[src/rtl/irq_pending_latch_pkg.sv]
// Shared definitions for the interrupt pending latch: widths, FSM states and the
// index-to-onehot decode used to clear an accepted pending bit.
package irq_pending_latch_pkg;

  localparam int N_REQ = 8;
  localparam int IDX_W = 3;

  typedef enum logic {
    IDLE    = 1'b0,
    PRESENT = 1'b1
  } state_t;

  function automatic logic [7:0] onehot3to8(input logic [2:0] idx);
    logic [7:0] v;
    v      = 8'h00;
    v[idx] = 1'b1;
    return v;
  endfunction

endpackage

[src/rtl/irq_edge_capture.sv]
// Request synchronizer, previous-sample register and rising-edge detect.
// Define IRQ_SYNC2_EN to add a second synchronizer stage for truly async sources.
module irq_edge_capture #(
  parameter int W = 8
) (
  input  logic         clk,
  input  logic         rst_n,
  input  logic [W-1:0] din,
  output logic [W-1:0] rise
);

`ifdef IRQ_SYNC2_EN
  localparam int DEPTH = 3;
  logic [W-1:0] m_reg;
  logic [W-1:0] s1_d;
  always_ff @(posedge clk or negedge rst_n) begin
    if (!rst_n) m_reg <= '0;
    else        m_reg <= din;
  end
  assign s1_d = m_reg;
`else
  localparam int DEPTH = 2;
  logic [W-1:0] s1_d;
  assign s1_d = din;
`endif

  logic [W-1:0]     s1_reg;
  logic [W-1:0]     prev_reg;
  // Fill tracker: edges are only reported once prev_reg holds a real sample, so a
  // line already high when reset releases does not look like a fresh rise.
  logic [DEPTH-1:0] fill_reg;
  logic             armed;

  always_ff @(posedge clk or negedge rst_n) begin
    if (!rst_n) begin
      s1_reg   <= '0;
      prev_reg <= '0;
      fill_reg <= '0;
    end else begin
      s1_reg   <= s1_d;
      prev_reg <= s1_reg;
      fill_reg <= {fill_reg[DEPTH-2:0], 1'b1};
    end
  end

  assign armed = fill_reg[DEPTH-1];

  genvar gi;
  generate
    for (gi = 0; gi < W; gi++) begin : g_rise
      assign rise[gi] = s1_reg[gi] & ~prev_reg[gi] & armed;
    end
  endgenerate

endmodule

[src/rtl/irq_pending_latch.sv]
// Sticky pending register with mask, feeding an external 8:3 encoder and presenting
// the winning index over valid/ready. Optional macro: IRQ_SYNC2_EN (two-flop capture).
import irq_pending_latch_pkg::*;

module irq_pending_latch #(
  parameter int               N_REQ    = 8,
  parameter logic [N_REQ-1:0] MASK_RST = '0
) (
  input  logic             clk,
  input  logic             rst_n,
  input  logic [N_REQ-1:0] req_in,
  input  logic             mask_we,
  input  logic [N_REQ-1:0] mask_wdata,
  input  logic [IDX_W-1:0] enc_idx,
  output logic [N_REQ-1:0] pend_masked,
  output logic [N_REQ-1:0] pend_raw,
  output logic             irq_valid,
  output logic [IDX_W-1:0] irq_id,
  input  logic             irq_ready
);

  generate
    if (N_REQ != 8) begin : g_width_check
      $error("irq_pending_latch: only N_REQ = 8 is supported");
    end
  endgenerate

  logic [N_REQ-1:0] rise;
  logic [N_REQ-1:0] pending_reg, pending_next;
  logic [N_REQ-1:0] mask_reg;
  logic [N_REQ-1:0] clr_vec;
  state_t           state_reg, state_next;
  logic             irq_valid_reg, irq_valid_next;
  logic [IDX_W-1:0] irq_id_reg, irq_id_next;

  irq_edge_capture #(.W(N_REQ)) u_edge (
    .clk   (clk),
    .rst_n (rst_n),
    .din   (req_in),
    .rise  (rise)
  );

  // A rise landing on the same edge as its own clear must survive.
  assign pending_next = (pending_reg & ~clr_vec) | rise;
  assign pend_masked  = pending_reg & ~mask_reg;
  assign pend_raw     = pending_reg;
  assign irq_valid    = irq_valid_reg;
  assign irq_id       = irq_id_reg;

  always_ff @(posedge clk or negedge rst_n) begin
    if (!rst_n) begin
      pending_reg   <= '0;
      mask_reg      <= MASK_RST;
      state_reg     <= IDLE;
      irq_valid_reg <= 1'b0;
      irq_id_reg    <= '0;
    end else begin
      pending_reg   <= pending_next;
      if (mask_we) mask_reg <= mask_wdata;
      state_reg     <= state_next;
      irq_valid_reg <= irq_valid_next;
      irq_id_reg    <= irq_id_next;
    end
  end

  // enc_idx is only sampled when pend_masked is non-zero.
  always_comb begin
    state_next     = state_reg;
    irq_valid_next = irq_valid_reg;
    irq_id_next    = irq_id_reg;
    clr_vec        = '0;
    case (state_reg)
      IDLE: begin
        if (|pend_masked) begin
          irq_id_next    = enc_idx;
          irq_valid_next = 1'b1;
          state_next     = PRESENT;
        end
      end
      PRESENT: begin
        if (irq_ready) begin
          clr_vec        = onehot3to8(irq_id_reg);
          irq_valid_next = 1'b0;
          state_next     = IDLE;
        end
      end
    endcase
  end

endmodule
[config.mk]
export PLATFORM = ihp-sg13g2
export DESIGN_NAME = irq_pending_latch
export DESIGN_NICKNAME = d
export VERILOG_FILES = /design/src/rtl/irq_pending_latch_pkg.sv /design/src/rtl/irq_edge_capture.sv /design/src/rtl/irq_pending_latch.sv
export SDC_FILE = /design/constraint.sdc
export NUM_CORES = 1
export LEC_CHECK = 0
export BUFFER_PORTS_ARGS = -buffer_cell sg13g2_buf_2
export CORE_MARGIN = 25
export CORE_UTILIZATION = 45
export CTS_CLUSTER_SIZE = 6
export DETAILED_ROUTE_END_ITERATION = 8
export PLACE_DENSITY = 0.75
export SYNTH_ARGS = -nofsm -noshare
export SYNTH_HDL_FRONTEND = slang
export SYNTH_HIERARCHICAL = 1
export SYNTH_SLANG_ARGS = --single-unit
[constraint.sdc]
create_clock -name clk -period 0.8 [get_ports clk]
set_input_delay 0.08 -clock clk [delete_from_list [all_inputs] [get_ports clk]]
set_output_delay 0.08 -clock clk [all_outputs]
set_load 0.03 [all_outputs]
==> results of run 1 <==
[cell type report]
type	count	area [µm²]
fillers	272	2070
flip-flops and latches	39	1930
repair buffers	78	842
multi-input cells	58	720
clock buffers	15	174
inverters	8	56.2
tie cells	1	7.26
clock inverters	1	5.44
[final timing paths]
| kind | startpoint | to | slack, ns | cells after the start |
|---|---|---|---|---|
| worst max-delay path | pend_raw[6] | irq_id[0] | -0.11 | 4 |
| worst min-delay path | irq_ready | irq_valid | 0.02 | 2 |
| worst max register to register | pend_raw[6] | irq_id[0] | -0.11 | 4 |
| worst min register to register | u_edge/fill_reg[0] | u_edge/fill_reg[1] | 0.19 | 0 |
| max in group asynchronous | rst_n | pend_raw[2] | 0.43 | 2 |
| min in group asynchronous | rst_n | pend_raw[0] | 0.07 | 1 |
[what timing repair did]
action,CTS,global route
endpoints found under the setup margin,11,20
setup buffers,1,6
resized for setup,13,9
endpoints found under the hold margin,8,0
hold buffers,8,0
pin swaps,2,5
[logic make-up (layout without fill, tap and decap cells)]
| logic type | after synthesis | count (layout) | synth area share |
|---|---|---|---|
| AND/OR/NAND/NOR | 36 | 36 | 0.148 |
| AO/OA/AOI/OAI | 11 | 11 | 0.0411 |
| flip-flops | 39 | 39 | 0.710 |
| multiplexers | 11 | 11 | 0.0742 |
| other | 1 | 1 | 0.00270 |
| buffers and inverters | 9 | 102 | 0.0236 |
[per-layer routing]
metal	share of wire	GRT usage
Metal5	0	0
Metal2	0.54	0.110
Metal3	0.44	0.0712
Metal4	0.017	0
[cell usage after synthesis (2+ instances only)]
cell type   n
dfrbpq_1   39
mux2_1     11
nand2b_1   10
o21ai_1     8
and3_1      7
inv_2       7
nor2b_2     6
nand2_1     2
nor2b_1     2
nor4_2      2
or2_1       2
[report_power, final]
group	switching, mW	total, mW	internal [mW]
Clock	0.436	0.936	0.500
Combinational	0.660	1.33	0.672
Sequential	0.111	3.06	2.95
Total	1.21	5.33	4.12
[stage by stage]
stage                     instances  hold slack [ns]   util  area, µm²
final                           200           0.0192  0.643       3730
after global routing            200          0.00593  0.643       3730
after CTS                       195          0.00741  0.628       3650
after detailed placement        170            0.171  0.559       3250
after global placement          170            0.171  0.559       3250
after floorplan                 107            0.112      -       2710
==> flow_metrics.env, run 1 <==
export IMPL_status="complete, but fails checks"
export IMPL_violations="setup timing"
export IMPL_grtUsageTotal=0.0442
export IMPL_max_freq_ghz=1.10
export IMPL_cts_reportedPaths_clkPinSlew_ns=0.04
export IMPL_cts_buffers=9
export IMPL_required_ns=0.91
export IMPL_endpoint_kind="flop"
export IMPL_seq_area_frac_synth=0.710
export IMPL_vias=1044
export IMPL_cts_sinks=39
export IMPL_ys_flop_type="dfrbpq_1"
export IMPL_drive_gt1_frac=0.440
export IMPL_synth_warning_count=4
export IMPL_critPathArrivalTime_ns=1.02
export IMPL_clock_skew_ns=0.00673
export IMPL_clk_path_buf_depth=2
export IMPL_dr_pass1_iters=4
export IMPL_wire_per_inst_um=25.0
export IMPL_finalHoldViolCount=0
export IMPL_synth_area_leaders="dfrbpq_1 (71%), mux2_1 (7.4%), nand2b_1 (3.4%), and3_1 (3.3%), nor2b_2 (2.8%)"
export IMPL_syn_area_um2=2690
export IMPL_drt_iter0_drc=49
export IMPL_routed_wl_mm=5.00
export IMPL_metal4_length_um=84
export IMPL_p_total_mw=5.33
export IMPL_final_setup_tns_ns=-0.479
export IMPL_ant_nets=0
export IMPL_tap_cells=0
export IMPL_io_pins=43
export IMPL_min_period_over_period=1.13
export IMPL_hp_class="in -> reg"
export IMPL_rsz0062_at_grt="true"
export IMPL_first_global_vias=1127
export IMPL_n_antenna_cell=0
export IMPL_tightest_slew_ns=0.231
export IMPL_clkLatencyLatePin_ns=0.22
export IMPL_synth_cell_type_count=22
export IMPL_die_area_um2=16200
export IMPL_grt_start_max_net_pins=9
export IMPL_yosysTopAreaCellShare=0.710
export IMPL_core_um2=5810
export IMPL_ir_worst_vdd_mv=7.72
export IMPL_slowest_stage="nor4_2"
export IMPL_avgSynthCellArea_um2=25.1
export IMPL_layout_commonest_cell="buf_2"
export IMPL_fp_dieH_um=127
export IMPL_drcViolationCount=0
export IMPL_p_leak_nw=161
export IMPL_gp_congestion=0.560
export IMPL_place_ws_ns=-0.114
export IMPL_report_final_slew_viol_count=0
export IMPL_nets=218
export IMPL_synth_top_cell_by_area="dfrbpq_1"
export IMPL_worstPathMaxFanout=3
export IMPL_dieWidth_um=127
export IMPL_crit_buf_inv=0
export IMPL_root_buffer="buf_4"
export IMPL_setup_viol=6
export IMPL_area_growth_pct=38.7
export IMPL_crit_chain="nor2b_2, nor4_2, a21oi_2, mux2_1"
export IMPL_syn_inst=107
export IMPL_cap_viol_max_count=0
export IMPL_via_per_inst=5.22
export IMPL_start_kind="flop"
export IMPL_final_setup_worst_slack_ns=-0.108
export IMPL_relSlewSlack=0.908
export IMPL_metal2_length_mm=2.71
export IMPL_fp_row_count=20
export IMPL_power_density_nw_per_um2=1430
export IMPL_min_period_ns=0.908
export IMPL_initial_core_util=0.463
export IMPL_io_buffers=42
export IMPL_htree_levels=3
export IMPL_crit_path_max_incr_delay_ns=0.22
export IMPL_grt_overflow=0
export IMPL_crit_type="reg -> reg"
export IMPL_postSynthNetCount=130
export IMPL_routed_wl_metal3_mm=2.21
export IMPL_post_dp_hpwl_mm=3.91
export IMPL_most_common_layout_cells="buf_2 (41), dfrbpq_1 (30), buf_1 (26)"
export IMPL_drv_fanout=0
export IMPL_ys_seq_elements=39
export IMPL_cts_tree="done"
export IMPL_antenna_found_initial=0
export IMPL_grt_first_pass_wirelength_mm=7.50
export IMPL_critical_path_top_delay_family="simple AND/OR/NAND/NOR gates"
No activity file was read; power rests on OpenSTA's default activity.
==> run 2: changes to the inputs <==
--- a/config.mk
+++ b/config.mk
@@ -15,3 +15,4 @@
 export SYNTH_HDL_FRONTEND = slang
 export SYNTH_HIERARCHICAL = 1
 export SYNTH_SLANG_ARGS = --single-unit
+export TNS_END_PERCENT = 30
==> flow_metrics.env, run 2 (same netlist as run 1, synthesis figures left out) <==
export IMPL_finalHoldViolCount=0
export IMPL_crit_buf_inv=0
export IMPL_crit_path_max_incr_delay_ns=0.20
export IMPL_relSlewSlack=0.913
export IMPL_io_buffers=42
export IMPL_setup_viol=6
export IMPL_pwr_share_comb=0.253
export IMPL_drv_fanout=0
export IMPL_min_delay_start="irq_ready"
export IMPL_report_final_slew_viol_count=0
export IMPL_n_antenna_cell=0
export IMPL_most_common_layout_cells="buf_2 (40), dfrbpq_1 (30), buf_1 (24)"
export IMPL_final_setup_tns_ns=-0.421
export IMPL_drt_iter0_drc=53
export IMPL_hold_depth=2
export IMPL_first_global_vias=1123
export IMPL_post_dp_hpwl_mm=3.89
export IMPL_fp_row_count=20
export IMPL_ir_worst_vdd_mv=5.18
export IMPL_min_period_over_period=1.11
export IMPL_tap_cells=0
export IMPL_grt_start_max_net_pins=9
export IMPL_required_ns=0.90
export IMPL_area_growth_pct=37.6
export IMPL_worstPathMaxFanout=3
export IMPL_cts_buffers=9
export IMPL_die_area_um2=16200
export IMPL_reg2reg_depth=4
export IMPL_drcViolationCount=0
export IMPL_min_period_ns=0.888
export IMPL_grtUsageTotal=0.0437
export IMPL_nets=215
export IMPL_drive_gt1_frac=0.439
export IMPL_layout_commonest_cell="buf_2"
export IMPL_clkLatencyLatePin_ns=0.22
export IMPL_swShare=0.225
export IMPL_dr_pass1_iters=4
export IMPL_slowest_stage="nor4_2"
export IMPL_max_freq_ghz=1.13
export IMPL_p_int_mw=4.11
export IMPL_clock_power_share=0.171
export IMPL_p_leak_nw=163
export IMPL_tightest_slew_ns=0.217
export IMPL_htree_levels=3
export IMPL_fill_cells=277
export IMPL_clock_skew_ns=0.00393
export IMPL_start_kind="flop"
export IMPL_grt_first_pass_wirelength_mm=7.34
export IMPL_routed_wl_mm=4.98
export IMPL_final_setup_worst_slack_ns=-0.0878
export IMPL_cap_viol_max_count=0
export IMPL_dieWidth_um=127
export IMPL_vias=1043
export IMPL_io_pins=43
export IMPL_place_ws_ns=-0.119
export IMPL_cp_num_cells=4
export IMPL_hp_class="in -> reg"
export IMPL_rsz0062_at_grt="true"
export IMPL_fp_dieH_um=127
export IMPL_critPathArrivalTime_ns=0.99
export IMPL_endpoint_kind="flop"
export IMPL_grt_overflow=0
export IMPL_crit_type="reg -> reg"
export IMPL_ant_nets=0
export IMPL_violations="setup timing"
export IMPL_wire_per_inst_um=25.4
export IMPL_core_um2=5810
export IMPL_cts_tree="done"
export IMPL_clk_path_buf_depth=2
export IMPL_p_seq_frac=0.576
export IMPL_root_buffer="buf_4"
export IMPL_r2r_start="pend_raw[0]"
export IMPL_via_per_inst=5.32
export IMPL_power_density_nw_per_um2=1430
export IMPL_crit_start="pend_raw[0]"
export IMPL_cts_sinks=39
export IMPL_cts_reportedPaths_clkPinSlew_ns=0.04
export IMPL_critical_path_top_delay_family="simple AND/OR/NAND/NOR gates"
export IMPL_crit_chain="nor2b_2, nor4_2, a21oi_2, mux2_1"
export IMPL_initial_core_util=0.463
export IMPL_gp_congestion=0.561
export IMPL_status="complete, but fails checks"
export IMPL_antenna_found_initial=0
export IMPL_p_switching_mw=1.20
## run 2: routing by layer
layer / vias to the layer above / global-route usage / wire length, µm
Metal5: - / 0 / 0
Metal4: 0 / 0 / 56
Metal3: 14 / 0.0690 / 2220
Metal2: 468 / 0.111 / 2700
Metal1: 561 / - / -
## run 2: worst register-to-register path, stage by stage (launching register included)
cell	delay, ns
dfrbpq_2	0.19
nor2b_2	0.09
nor4_2	0.20
a21oi_2	0.14
mux2_1	0.16
## run 2: final cells by class
class	count	area (µm²)	area share
tie cells	1	7.26	0.00196
repair buffers	75	820	0.222
inverters	8	56.2	0.0152
flip-flops and latches	39	1930	0.521
clock inverters	1	5.44	0.00147
clock buffers	14	167	0.0451
multi-input cells	58	719	0.194
## run 2: timing repair
action,4_1_cts,5_1_grt
endpoints found under the setup margin,8,18
pin swaps,3,2
gates resized for setup,8,16
hold endpoints to repair,8,0
hold buffers,8,0
setup buffers,2,1
cloned,0,0
## run 2: power groups by stage
stage	combinational (mW)	sequential [mW]	clock, mW
floorplan	0.446	3.26	0
global placement	1.12	3.07	0
detailed placement	1.13	3.08	0
CTS	1.24	3.06	0.929
global route	1.43	3.08	1.01
finish	1.34	3.06	0.908
## run 2: path summary, 6_finish.rpt
path / slack, ns / end
max reg2reg: -0.09 / irq_id[0]
min: 0.02 / irq_valid
min reg2reg: 0.19 / u_edge/fill_reg[1]
max: -0.09 / irq_id[0]
min in group asynchronous: 0.06 / u_edge/s1_reg[6]
max in group asynchronous: 0.46 / irq_id[2]
## run 2: metrics by stage
step,area (µm²),util,hold slack [ns],cells,total power [mW]
after floorplan,2710,-,0.112,107,3.71
after global placement,3250,0.559,0.171,170,4.18
after detailed placement,3250,0.559,0.171,170,4.21
after CTS,3610,0.622,0.00742,195,5.22
after global routing,3700,0.638,0.00419,196,5.52
final,3700,0.638,0.0163,196,5.31
==> run 3: changes to the inputs <==
--- a/config.mk
+++ b/config.mk
@@ -7,10 +7,11 @@
 export LEC_CHECK = 0
 export BUFFER_PORTS_ARGS = -buffer_cell sg13g2_buf_2
 export CORE_MARGIN = 25
-export CORE_UTILIZATION = 45
+export CORE_UTILIZATION = 41
 export CTS_CLUSTER_SIZE = 6
 export DETAILED_ROUTE_END_ITERATION = 8
-export PLACE_DENSITY = 0.75
+export HOLD_SLACK_MARGIN = 0.12
+export PLACE_DENSITY = 0.69
 export SYNTH_ARGS = -nofsm -noshare
 export SYNTH_HDL_FRONTEND = slang
 export SYNTH_HIERARCHICAL = 1
==> flow_metrics.env, run 3 (same netlist as run 1, synthesis figures left out) <==
export IMPL_holdWs_ns=0.0526
export IMPL_cap_viol_max_count=0
export IMPL_routed_wl_mm=5.07
export IMPL_cts_reportedPaths_clkPinSlew_ns=0.04
export IMPL_core_um2=6360
export IMPL_drt_iter0_drc=25
export IMPL_routed_wl_metal3_mm=2.28
export IMPL_fp_row_count=21
export IMPL_grtUsageTotal=0.0413
export IMPL_cts_buffers=9
export IMPL_setup_viol=6
export IMPL_most_common_layout_cells="buf_2 (42), dfrbpq_1 (31), buf_1 (24)"
export IMPL_wire_per_inst_um=23.9
export IMPL_status="complete, but fails checks"
export IMPL_drive_gt1_frac=0.420
export IMPL_fin_util=0.622
export IMPL_root_buffer="buf_4"
export IMPL_ant_nets=0
export IMPL_area_growth_pct=47.2
export IMPL_start_kind="flop"
export IMPL_via_per_inst=5.09
export IMPL_grt_overflow=0
export IMPL_pwr_share_comb=0.256
export IMPL_grt_first_pass_wirelength_mm=7.62
export IMPL_vias=1079
export IMPL_clk_path_buf_depth=2
export IMPL_drcViolationCount=0
export IMPL_drv_fanout=0
export IMPL_metal2_length_mm=2.79
export IMPL_clock_power_share=0.175
export IMPL_p_seq_frac=0.569
export IMPL_initial_core_util=0.423
export IMPL_endpoint_kind="flop"
export IMPL_layout_commonest_cell="buf_2"
export IMPL_power_density_nw_per_um2=1350
export IMPL_gp_congestion=0.532
export IMPL_clock_skew_ns=0.00551
export IMPL_critPathArrivalTime_ns=1.01
export IMPL_nets=230
export IMPL_n_antenna_cell=0
export IMPL_crit_type="reg -> reg"
export IMPL_p_switching_mw=1.21
export IMPL_relSlewSlack=0.914
export IMPL_p_leak_nw=187
export IMPL_min_period_ns=0.904
export IMPL_first_global_vias=1172
export IMPL_die_area_um2=17200
export IMPL_tightest_slew_ns=0.215
export IMPL_metal4_length_um=7
export IMPL_fp_dieH_um=131
export IMPL_ir_worst_vdd_mv=8.70
export IMPL_io_buffers=42
export IMPL_finalHoldViolCount=0
export IMPL_hp_class="in -> reg"
export IMPL_postCtsHoldBufs=20
export IMPL_cts_tree="done"
export IMPL_report_final_slew_viol_count=0
export IMPL_htree_levels=3
export IMPL_clkLatencyLatePin_ns=0.22
export IMPL_post_dp_hpwl_mm=3.93
export IMPL_grt_start_max_net_pins=9
export IMPL_rsz0062_at_grt="true"
export IMPL_final_setup_tns_ns=-0.542
export IMPL_max_freq_ghz=1.11
export IMPL_final_setup_worst_slack_ns=-0.104
export IMPL_io_pins=43
export IMPL_antenna_found_initial=0
export IMPL_min_period_over_period=1.13
export IMPL_cts_sinks=39
export IMPL_dr_pass1_iters=4
export IMPL_swShare=0.225
export IMPL_tap_cells=0
export IMPL_worstPathMaxFanout=3
export IMPL_required_ns=0.91
export IMPL_p_int_mw=4.16
export IMPL_dieWidth_um=131
export IMPL_violations="setup timing"
==> run 3: worst max-delay path, cell delays in order, from the launching register on <==
cell      delay [ns]
dfrbpq_2        0.19
nor2b_2         0.09
nor4_2          0.22
a21oi_2         0.14
mux2_1          0.16
==> run 3: metal layers <==
metal   global-route usage  vias up  share of wire
Metal1                   -      596              -
Metal3              0.0659        4           0.45
Metal2               0.103      479           0.55
Metal4                   0        0         0.0014
Metal5                   0        -              0
==> run 3: final timing paths <==
| kind | start | cells past startpoint | slack, ns | end |
|---|---|---|---|---|
| worst max register to register | pend_raw[1] | 4 | -0.10 | irq_id[1] |
| worst min-delay path | enc_idx[1] | 2 | 0.05 | irq_id[1] |
| worst min register to register | u_edge/fill_reg[0] | 0 | 0.20 | u_edge/fill_reg[1] |
| worst max-delay path | pend_raw[1] | 4 | -0.10 | irq_id[1] |
| max in group asynchronous | rst_n | 3 | 0.10 | mask_reg[6] |
| min in group asynchronous | rst_n | 2 | 0.46 | u_edge/prev_reg[7] |
==> run 3: per-stage QoR <==
stage | instance area (µm²) | setup WS, ns | cells | power (mW)
after floorplan | 2710 | -0.132 | 107 | 3.71
after global placement | 3320 | -0.0917 | 173 | 4.21
after detailed placement | 3320 | -0.0985 | 173 | 4.23
after CTS | 3910 | -0.100 | 211 | 5.33
after global routing | 3960 | -0.150 | 212 | 5.59
final | 3960 | -0.104 | 212 | 5.36
==> run 3: power by group through the flow <==
stage               Clock (mW)  Combinational [mW]  Sequential (mW)
floorplan                    0               0.446             3.26
global placement             0                1.14             3.07
detailed placement           0                1.15             3.08
CTS                      0.962                1.32             3.05
global route              1.05                1.47             3.07
finish                   0.937                1.37             3.05
==> run 3: cell type report <==
class	count	area, µm²
Inverter	8	56.2
Sequential cell	39	1930
Clock inverter	1	5.44
Multi-Input combinational cell	58	720
Tie cell	1	7.26
Clock buffer	15	174
Fill cell	296	2400
Timing Repair Buffer	90	1070
==> run 3: timing repair <==
action / in CTS / in global routing
pin swaps: 4 / 1
gates resized for setup: 11 / 11
setup buffers: 2 / 1
cloned: 0 / 0
endpoints found under the setup margin: 10 / 18
endpoints found under the hold margin: 24 / 1
